File: config.mk
export PLATFORM = ihp-sg13g2
export DESIGN_NAME = link_buffer
export DESIGN_NICKNAME = d
export VERILOG_FILES = /design/src/rtl/link_buffer.sv
export SDC_FILE = /design/constraint.sdc
export NUM_CORES = 1
export LEC_CHECK = 0
export BUFFER_PORTS_ARGS = -buffer_cell sg13g2_buf_4
export CORE_MARGIN = 22
export CORE_UTILIZATION = 50
export DETAILED_ROUTE_END_ITERATION = 16
export HOLD_SLACK_MARGIN = 0.05
export PLACE_DENSITY = 0.8
export SETUP_SLACK_MARGIN = 0.5
export SKIP_LAST_GASP = 1
export SYNTH_ARGS = -nofsm -noshare
export SYNTH_HDL_FRONTEND = slang
export SYNTH_SLANG_ARGS = --single-unit
File: constraint.sdc
create_clock -name clock -period 3 [get_ports clock]
set_clock_uncertainty 0.2 [all_clocks]
set_input_delay 0 -clock clock [delete_from_list [all_inputs] [get_ports clock]]
set_output_delay 0 -clock clock [all_outputs]
set_load 0.05 [all_outputs]
File: src/rtl/link_buffer.sv
// link_buffer: flit FIFO between two router ports with credit-style flow control.
// Parameters:
//   FLIT_WIDTH  flit width in bits
//   DEPTH       capacity in flits (power of two, >= 2)
// Ports:
//   clock, reset       rising-edge clock, async active-low reset
//   rx, data_i         upstream flit valid and flit data
//   credit_o           buffer can accept a flit this cycle
//   tx, data_o         head flit valid and head flit data
//   credit_i           downstream accepts the head flit this cycle
//   count_o            current occupancy
// Optional macro LINK_STATS_EN adds the following read-side packet statistics:
//   flit_cnt_o         flits delivered downstream
//   pkt_cnt_o          packets delivered downstream
module link_buffer #(
    parameter int FLIT_WIDTH = 16,
    parameter int DEPTH      = 4
) (
    input  logic                    clock,
    input  logic                    reset,
    input  logic                    rx,
    input  logic [FLIT_WIDTH-1:0]   data_i,
    output logic                    credit_o,
    output logic                    tx,
    output logic [FLIT_WIDTH-1:0]   data_o,
    input  logic                    credit_i,
    output logic [$clog2(DEPTH):0]  count_o
`ifdef LINK_STATS_EN
    ,
    output logic [31:0]             flit_cnt_o,
    output logic [31:0]             pkt_cnt_o
`endif
);

    localparam int AW = $clog2(DEPTH);
    localparam logic [AW:0] FULL = (AW+1)'(DEPTH);

    logic [FLIT_WIDTH-1:0] mem [DEPTH];
    logic [AW-1:0]         wptr;
    logic [AW-1:0]         rptr;
    logic [AW:0]           count;
    logic                  wr;
    logic                  rd;

    // Flow control is decoded from the registered count only.
    assign credit_o = (count < FULL);
    assign tx       = (count != '0);
    assign count_o  = count;
    assign wr       = rx & credit_o;
    assign rd       = tx & credit_i;

    // Storage is not reset; gating with tx keeps data_o at 0 when empty.
    assign data_o = tx ? mem[rptr] : '0;

    always_ff @(posedge clock) begin
        if (wr) begin
            mem[wptr] <= data_i;
        end
    end

    // Pointers are AW bits wide, so they wrap modulo DEPTH naturally.
    always_ff @(posedge clock or negedge reset) begin
        if (!reset) begin
            wptr  <= '0;
            rptr  <= '0;
            count <= '0;
        end else begin
            if (wr) begin
                wptr <= wptr + AW'(1);
            end
            if (rd) begin
                rptr <= rptr + AW'(1);
            end
            unique case ({wr, rd})
                2'b10:   count <= count + (AW+1)'(1);
                2'b01:   count <= count - (AW+1)'(1);
                default: count <= count;
            endcase
        end
    end

`ifdef LINK_STATS_EN
    typedef enum logic [1:0] {
        HEADER,
        SIZE,
        PAYLOAD
    } pkt_state_t;

    pkt_state_t            state;
    pkt_state_t            state_n;
    logic [FLIT_WIDTH-1:0] remaining;
    logic [FLIT_WIDTH-1:0] remaining_n;
    logic                  pkt_done;

    always_ff @(posedge clock or negedge reset) begin
        if (!reset) begin
            state      <= HEADER;
            remaining  <= '0;
            flit_cnt_o <= '0;
            pkt_cnt_o  <= '0;
        end else begin
            state     <= state_n;
            remaining <= remaining_n;
            if (rd) begin
                flit_cnt_o <= flit_cnt_o + 32'd1;
            end
            if (pkt_done) begin
                pkt_cnt_o <= pkt_cnt_o + 32'd1;
            end
        end
    end

    // Each delivered flit advances the packet tracker by one step.
    always_comb begin
        state_n     = state;
        remaining_n = remaining;
        pkt_done    = 1'b0;
        if (rd) begin
            unique case (state)
                HEADER: begin
                    state_n = SIZE;
                end
                SIZE: begin
                    remaining_n = data_o;
                    if (data_o == '0) begin
                        state_n  = HEADER;
                        pkt_done = 1'b1;
                    end else begin
                        state_n = PAYLOAD;
                    end
                end
                PAYLOAD: begin
                    remaining_n = remaining - FLIT_WIDTH'(1);
                    if (remaining == FLIT_WIDTH'(1)) begin
                        state_n  = HEADER;
                        pkt_done = 1'b1;
                    end
                end
                default: begin
                    state_n = HEADER;
                end
            endcase
        end
    end
`endif

endmodule

==> results of run 1 <==
## path summary, 6_finish.rpt
path	start	end	slack [ns]	cells after the start
setup / recovery	count_o[2]	mem[0][12]	1.23	6
hold / removal	data_i[13]	mem[0][13]	0.06	3
setup reg to reg	count_o[2]	mem[0][12]	1.23	6
hold reg to reg	mem[2][7]	mem[2][7]	0.12	1
max in group asynchronous	reset	wptr[1]	2.02	3
min in group asynchronous	reset	count_o[1]	0.56	3
## where the power goes
part	switching (mW)	internal, mW
clock network	0.259	0.411
logic	0.787	0.917
registers	0.201	1.93
## layer usage
metal | part of all wire | GRT usage | wire length (um) | vias up
Metal4 | 0.0088 | 0.000780 | 92 | 0
Metal2 | 0.59 | 0.178 | 6200 | 976
Metal3 | 0.40 | 0.0888 | 4180 | 21
Metal1 | - | - | - | 1135
Metal5 | 0 | 0 | 0 | -
## registers in the layout, summed over array words and instances, names as in the netlist
register	flops
count_o	3
mem	64
wptr	2
rptr	2
## layout make-up
class,instances,area [um^2],share of cell area
repair buffers,99,1400,0.173
clock buffers,17,392,0.0483
tie cells,64,464,0.0573
multi-input cells,128,2300,0.284
clock inverters,9,49.0,0.00604
inverters,3,21.8,0.00269
flip-flops and latches,71,3480,0.429
## synth_stat cells, types with 2 or more instances
| master | count | share of area |
|---|---|---|
| nor2_2 | 2 | 0.0036 |
| a22oi_1 | 3 | 0.0054 |
| o21ai_1 | 2 | 0.0030 |
| nor2b_1 | 2 | 0.0030 |
| and2_1 | 16 | 0.024 |
| buf_8 | 4 | 0.016 |
| buf_4 | 2 | 0.0049 |
| dfrbpq_1 | 71 | 0.58 |
| mux2_1 | 54 | 0.16 |
| mux2_2 | 12 | 0.040 |
| nor3_2 | 2 | 0.0055 |
| xnor2_1 | 4 | 0.0097 |
| nand3_1 | 2 | 0.0030 |
| buf_1 | 3 | 0.0036 |
| buf_2 | 3 | 0.0045 |
| nand2_2 | 2 | 0.0036 |
| inv_1 | 2 | 0.0018 |
| nand2_1 | 4 | 0.0049 |
| mux4_1 | 16 | 0.10 |
## per-stage QoR
stage                     instances  instance area (um^2)  hold WS (ns)  total power [mW]   util
after floorplan                 278                  6440        -0.103              3.31      -
after global placement          322                  6960       0.00684              3.77  0.604
after detailed placement        322                  6960       0.00864              3.80  0.604
after CTS                       387                  8040        0.0503              4.52  0.697
after global routing            391                  8110        0.0512              4.69  0.703
final                           391                  8110        0.0555              4.50  0.703
## worst max-delay path: stages (launching register included)
cell	delay, ns
dfrbpq_1	0.26
inv_4	0.05
nand2_2	0.08
nor3_2	0.23
buf_1	0.25
mux2_1	0.20
dlygate4sd3_1	0.38
## kinds of logic after synthesis
family / count (synthesis)
other: 1
AOI/OAI and AO/OA: 7
DFF: 71
muxes: 82
and+or+nand+nor: 34
xor gates and xnor gates: 5
buffers and inverters: 15
==> impl_metrics.yaml, run 1 <==
floorplan:
  die_w_um: 153
  pin_count: 41
  row_count: 28
  design.die.area_mm2: 0.0235
  fp.dieH_um: 153
  core_area_mm2: 0.0115
  start_util: 0.519
  tap_cells: 0
setup_path:
  critPathLaunchType: "flop"
  cp_max_fo: 7
  cp.arrival_ns: 1.78
  crit_path_end_kind: "flop"
  crit_type: "reg -> reg"
  crit_required_ns: 3.02
clock_tree:
  hold_buffers: 39
  ctsRootBufferMaster: "buf_4"
  cts_max_path_buffers: 2
  cts_resized: 0
  clk_latency_ns: 0.33
  cts.sinks: 71
  clkTransAtPathRegs_ns: 0.03
  cts_max_level: 4
  post_cts.repair.setup_buffers: 0
  cts_tree: "built"
  cts_inserted_buffers: 17
drt:
  ant_nets: 0
  drc: 0
  vias: 2132
  wl_per_cell_um: 26.8
  drt_iter0_drc: 75
  viasPerCell: 5.45
  wl_um: 10500
  dr.pass1.iters: 4
timing:
  slew_headroom: 0.841
  hold_violations: 0
  slew_violations: 0
  fmax_mhz: 566
  setup_ws_ns: 1.23
  post-route-period-util: 0.588
  worst_pin_slew_ns: 0.398
  rsz0062_at_grt: "no"
  min_period_ns: 1.77
  finalSetupTns_ns: 0
  setup_violations: 0
  drv_fanout: 1
synth:
  synth_ff_type: "dfrbpq_1"
  synth_compound_area_frac: 0.0121
  syn_avg_cell_area_um2: 27.8
  synthesis.area_mm2: 0.00598
  synth_comb_area_leader: "multiplexers"
  synth-xor-area-share: 0.0121
  netlist_instances: 215
  synth-simple-area-share: 0.0549
  synthMuxAreaShare: 0.306
  synth_cell_types: 28
  ys_ff_latch: 71
  seq_area_frac_synth: 0.581
  ys_warn_count: 1
grt:
  grt_pass1_wl_um: 16500
  grt_max_degree: 17
  antenna_found_initial: 0
  grt_pass1_vias: 2359
  grt_usage: 0.0640
  grt-ovfl-total: 0
final_layout:
  antenna_cells: 0
  nets: 404
  layout-drive-gt1-share: 0.197
  final_cell_mix: "71 x dfrbpq_1, 64 x tiehi, 54 x mux2_1"
  syn_to_final_growth_pct: 35.5
  final_common_cell: "dfrbpq_1"
  fillers: 458
status:
  violations: "max-fanout violations"
  outcome: "finished, violations left"
power:
  vdd.ir_drop.worst_mv: 8.35
  power.density_mw_per_mm2: 555
  leakage_nw: 291
flow_run:
  cap_viol_max_count: 0
placement:
  dp_hpwl_um: 7320
  pre_cts_slack_ns: 1.42
  io_buffers: 40
  routabilityCongestion: 0.514
hold_path:
  hold_path.class: "in -> reg"
(Power assumes the default switching activity.)
==> run 2, diff against run 1 <==
--- a/config.mk
+++ b/config.mk
@@ -5,12 +5,13 @@
 export SDC_FILE = /design/constraint.sdc
 export NUM_CORES = 1
 export LEC_CHECK = 0
+export ABC_AREA = 1
 export BUFFER_PORTS_ARGS = -buffer_cell sg13g2_buf_4
 export CORE_MARGIN = 22
 export CORE_UTILIZATION = 50
 export DETAILED_ROUTE_END_ITERATION = 16
 export HOLD_SLACK_MARGIN = 0.05
-export PLACE_DENSITY = 0.8
+export PLACE_DENSITY = 0.82
 export SETUP_SLACK_MARGIN = 0.5
 export SKIP_LAST_GASP = 1
 export SYNTH_ARGS = -nofsm -noshare
==> constraint.sdc (replaced) <==
create_clock -name clock -period 1.55 [get_ports clock]
set_clock_uncertainty 0.2 [all_clocks]
set_input_delay 0 -clock clock [delete_from_list [all_inputs] [get_ports clock]]
set_output_delay 0 -clock clock [all_outputs]
set_load 0.05 [all_outputs]
==> run 2 against run 1 <==
Against the previous run: the flow still finishes with violations (max-fanout violations); synthesized cell count rose by 84%; non-clock buffer count rose by 38; total power rose by 140%; setup slack got worse by 1.1 ns; cell area rose by 22%; first-iteration DRC count rose to 5.3 times the previous value; clock power rose by 110%; synthesized area rose by 6.8%; global-route usage rose by 2.1 points; register-to-register slack got worse by 0.98 ns; combinational power rose to 3.0 times the previous value; critical endpoint is now data_o[7].
==> impl_metrics.yaml, run 2 <==
synth:
  yosysMostFrequentCell: "o21ai_1"
  netlist_instances: 396
  ys_top_cells_by_area: "dfrbpq_1 54%, o21ai_1 11%, nand2_1 8.4%"
  synth_area_leader_cell: "dfrbpq_1"
  synthesis.area_mm2: 0.00639
  ys_warn_count: 1
  synth_ff_type: "dfrbpq_1"
  netlist_top_cells_count: "80 x o21ai_1, 74 x nand2_1, 71 x dfrbpq_1"
  seq_area_frac_synth: 0.545
  synth_cell_types: 20
  synth_top_area_share: 0.545
  syn_avg_cell_area_um2: 16.1
  ys_ff_latch: 71
clock_tree:
  cts_inserted_buffers: 17
  ctsRootBufferMaster: "buf_4"
  cts_max_level: 4
  cts_max_path_buffers: 2
  cts_tree: "built"
  cts.sinks: 71
  clkTransAtPathRegs_ns: 0.04
  clk_latency_ns: 0.34
setup_path:
  reg2reg_from: "count_o[2]"
  crit_type: "reg -> out"
  cp_max_fo: 6
  crit_path_start: "rptr[0]"
  cp.arrival_ns: 1.22
  critPathLaunchType: "flop"
  crit_path_end_kind: "primary output"
  crit_required_ns: 1.35
final_layout:
  antenna_cells: 0
  syn_to_final_growth_pct: 54.9
  largest-register: "mem"
  finalNonFillerCells: 601
  layout-drive-gt1-share: 0.285
  finalInstanceArea_mm2: 0.00990
  final-seq-area_mm2: 0.00349
  post-route-util: 0.800
  multi_input_area_mm2: 0.00242
  fillers: 413
  final_common_cell: "o21ai_1"
  final_cell_mix: "80 x o21ai_1, 66 x dfrbpq_1, 64 x tiehi"
  largest_reg_flops: 64
  nets: 608
drt:
  routed-wl-metal4_um: 1600
  drt_iter0_drc: 395
  viasPerCell: 6.16
  dr.pass1.iters: 4
  wl_per_cell_um: 29.2
  wl_metal3_um: 6680
  drc: 0
  ant_nets: 0
  wl_um: 17500
  highest_layer: "Metal5"
  wl_metal2_um: 9240
  vias: 3704
floorplan:
  core_area_mm2: 0.0124
  pin_count: 41
  row_count: 29
  fp.dieH_um: 157
  start_util: 0.517
  tap_cells: 0
  design.die.area_mm2: 0.0247
  die_w_um: 157
timing:
  worst_pin_slew_ns: 0.193
  post-route-period-util: 0.916
  rsz0062_at_grt: "yes"
  whs_ns: 0.0914
  slew_headroom: 0.923
  setup_ws_ns: 0.130
  min_period_ns: 1.42
  fmax_mhz: 704
  drv_fanout: 1
  slew_violations: 0
  hold_violations: 0
  finalSetupTns_ns: 0
  setup_violations: 0
power:
  vdd.ir_drop.worst_mv: 23.2
  power.density_mw_per_mm2: 1080
  total_power_mw: 10.6
  leakage_nw: 273
placement:
  placed_area_mm2: 0.00732
  dp_cells: 509
  routabilityCongestion: 0.481
  pre_cts_slack_ns: 0.218
  io_buffers: 40
  dp_hpwl_um: 8270
grt:
  grt_pass1_wl_um: 22700
  grt_max_degree: 17
  grt-ovfl-total: 0
  grt_pass1_vias: 3296
  grt_usage: 0.0845
  antenna_found_initial: 0
status:
  violations: "max-fanout violations"
  outcome: "finished, violations left"
flow_run:
  cap_viol_max_count: 0
hold_path:
  hold_start: "mem[0][2]"
  hold_path.class: "reg -> reg"
[run 2: cell types whose count changed in the layout (fill, tap and decap cells not counted), moves of 31 or more]
cell / previous run / this run
buf_8: 16 / 55
inv_1: 11 / 47
mux2_1: 54 / 0
nand2_1: 4 / 55
nand2b_1: 1 / 32
o21ai_1: 2 / 80
[run 2: final timing paths]
| check | endpoint | slack, ns | depth (start not counted) |
|---|---|---|---|
| setup / recovery | data_o[7] | 0.13 | 7 |
| hold / removal | mem[0][2] | 0.09 | 2 |
| setup reg to reg | mem[0][13] | 0.25 | 8 |
| hold reg to reg | mem[0][2] | 0.09 | 2 |
| max in group asynchronous | wptr[0] | 0.58 | 3 |
| min in group asynchronous | rptr[0] | 0.47 | 3 |
[run 2: layout make-up]
cell class / count / area share
Sequential cell: 71 / 0.352
Tie cell: 64 / 0.0469
Clock buffer: 23 / 0.0440
Multi-Input combinational cell: 254 / 0.244
Inverter: 43 / 0.0279
Clock inverter: 9 / 0.00495
Timing Repair Buffer: 137 / 0.279
[run 2: cell families (layout without fill, tap and decap cells)]
kind of cell | Yosys count | in the layout | share of synthesized area
AOI/OAI and AO/OA | 113 | 113 | 0.161
and+or+nand+nor | 138 | 138 | 0.176
other | 1 | 64 | 0.00114
buffers and inverters | 70 | 212 | 0.111
xor gates and xnor gates | 3 | 3 | 0.00682
DFF | 71 | 71 | 0.545
[run 2: timing repair]
action                                  CTS  global route
hold buffers                             21             0
setup buffers                            28            11
endpoints found under the setup margin   81            86
resized for setup                       132            51
pin swaps                                22            17
hold endpoints to repair                 78             0
cloned                                    0             0
[run 2: power breakdown]
group	switching (mW)	internal, mW
logic	2.65	2.49
registers	0.411	3.67
clock network	0.586	0.839
total	3.64	7.00
[run 2: critical path: stages, from the launching register on]
cell and delay, ns:
dfrbpq_2 0.23, inv_4 0.07, buf_16 0.09, buf_1 0.10, nand2b_1 0.07, nand3_1 0.12, a21oi_2 0.10, buf_8 0.10
[run 2: layer usage]
layer   vias to the layer above  GRT usage
Metal1                     1681          -
Metal2                     1779      0.245
Metal3                      240      0.110
Metal4                        4    0.00152
Metal5                        -          0
==> run 3, diff against run 2 <==
--- a/config.mk
+++ b/config.mk
@@ -11,7 +11,7 @@
 export CORE_UTILIZATION = 50
 export DETAILED_ROUTE_END_ITERATION = 16
 export HOLD_SLACK_MARGIN = 0.05
-export PLACE_DENSITY = 0.82
+export PLACE_DENSITY = 0.8
 export SETUP_SLACK_MARGIN = 0.5
 export SKIP_LAST_GASP = 1
 export SYNTH_ARGS = -nofsm -noshare
==> constraint.sdc (replaced) <==
create_clock -name clock -period 1.8 [get_ports clock]
set_clock_uncertainty 0.2 [all_clocks]
set_input_delay 0 -clock clock [delete_from_list [all_inputs] [get_ports clock]]
set_output_delay 0 -clock clock [all_outputs]
set_load 0.05 [all_outputs]
==> run 3 against run 2 <==
Against the previous run: the run still ends with max-fanout violations unresolved; die area did not move; worst hold slack got worse by 0.022 ns; wire length shrank 25%; critical path type unchanged; critical endpoint is now data_o[15]; largest power group unchanged; highest routed layer is now Metal4.
==> impl_metrics.yaml, run 3 (synthesis results as in run 2) <==
drt:
  drt_iter0_drc: 269
  vias: 3124
  ant_nets: 0
  dr.pass1.iters: 4
  drc: 0
  viasPerCell: 5.40
  wl_um: 13200
  wl_per_cell_um: 22.8
timing:
  rsz0062_at_grt: "yes"
  slew_violations: 0
  min_period_ns: 1.35
  fmax_mhz: 743
  drv_fanout: 1
  worst_pin_slew_ns: 0.211
  post-route-period-util: 0.748
  finalSetupTns_ns: 0
  hold_violations: 0
  slew_headroom: 0.916
  setup_ws_ns: 0.454
  setup_violations: 0
floorplan:
  tap_cells: 0
  row_count: 29
  pin_count: 41
  start_util: 0.517
  fp.dieH_um: 157
  core_area_mm2: 0.0124
  design.die.area_mm2: 0.0247
  die_w_um: 157
final_layout:
  layout-drive-gt1-share: 0.228
  final_cell_mix: "80 x o21ai_1, 74 x nand2_1, 69 x dfrbpq_1"
  finalInstanceArea_mm2: 0.00895
  nets: 591
  antenna_cells: 0
  largest-register: "mem"
  post-route-util: 0.724
  final_common_cell: "o21ai_1"
  syn_to_final_growth_pct: 40.1
  largest_reg_flops: 64
setup_path:
  ff2ff_path_depth: 9
  cp_max_fo: 7
  critPathBufInv: 4
  crit_type: "reg -> out"
  critPathLaunchType: "flop"
  reg2reg_from: "count_o[2]"
  crit_path_end_kind: "primary output"
  r2r_end: "mem[2][15]"
  max_stage_delay_ns: 0.23
  cp_slowest_cell: "dfrbpq_2"
  r2r_slack_ns: 0.55
  cp.arrival_ns: 1.15
  path_cells: "inv_8 > buf_16 > buf_8 > nand2b_1 > nand3_1 > a21oi_2 > buf_8"
  crit_end: "data_o[15]"
  crit_required_ns: 1.60
  worstSetupPathDepth: 7
  cp_top_family: "buffers and inverters"
  crit_path_start: "rptr[0]"
  crit_top_cell: "buf_8"
grt:
  grt_pass1_vias: 3169
  grt-ovfl-total: 0
  grt_usage: 0.0755
  antenna_found_initial: 0
  grt_max_degree: 17
  grt_pass1_wl_um: 20600
hold_path:
  hold_path.class: "in -> reg"
placement:
  routabilityCongestion: 0.487
  dp_hpwl_um: 8870
  placed_area_mm2: 0.00728
  io_buffers: 40
  pre_cts_slack_ns: 0.379
power:
  leakage_nw: 298
  vdd.ir_drop.worst_mv: 9.13
  total_power_mw: 8.48
  power.density_mw_per_mm2: 948
status:
  outcome: "finished, violations left"
  violations: "max-fanout violations"
clock_tree:
  cts_max_path_buffers: 2
  ctsRootBufferMaster: "buf_4"
  clkTransAtPathRegs_ns: 0.03
  cts.sinks: 71
  cts_inserted_buffers: 17
  cts_max_level: 4
  clk_latency_ns: 0.33
  cts_tree: "built"
flow_run:
  cap_viol_max_count: 0
-- run 3: cell type report --
class	instances	area [um^2]
inverters	43	272
clock inverters	9	49.0
fillers	531	3420
flip-flops and latches	71	3480
repair buffers	120	1930
multi-input cells	254	2360
tie cells	64	464
clock buffers	17	392
-- run 3: stage by stage --
stage	hold WS [ns]	cells
floorplan	-0.103	459
global placement	0.0153	513
detailed placement	0.0177	513
CTS	0.0636	576
global route	0.0608	578
finish	0.0695	578
-- run 3: how the worst min path moves through the flow --
stage                     startpoint    endpoint  slack, ns  cells after the start
after floorplan                reset  count_o[0]      -0.10                      0
after global placement         reset  count_o[0]       0.02                      1
after detailed placement       reset  count_o[0]       0.02                      1
after CTS                         rx     wptr[0]       0.06                      4
after global routing              rx     wptr[0]       0.06                      4
final                             rx     wptr[0]       0.07                      4
-- run 3: tightest hold or removal path, delay by kind of cell --
kind	cells	cell delay, ns
AND/OR/NAND/NOR	1	0.06
XOR/XNOR	1	0.06
buffers and inverters	2	0.45
-- run 3: timing repair --
item / CTS / global route
endpoints found under the setup margin: 59 / 60
hold buffers: 20 / 0
setup buffers: 17 / 2
hold endpoints to repair: 78 / 0
gates resized for setup: 98 / 17
pin swaps: 16 / 8
-- run 3: layer usage --
| metal | routed length, um | vias to the layer above | global-route usage |
|---|---|---|---|
| Metal5 | 0 | - | 0 |
| Metal4 | 448 | 0 | 0.000571 |
| Metal3 | 5130 | 69 | 0.104 |
| Metal2 | 7610 | 1412 | 0.211 |
| Metal1 | - | 1643 | - |
-- run 3: where the power goes --
group          switching (mW)  internal, mW  total (mW)
Combinational            2.04          1.88        3.92
Sequential              0.286          3.16        3.44
Clock                   0.442         0.684        1.13
Total                    2.77          5.72        8.48
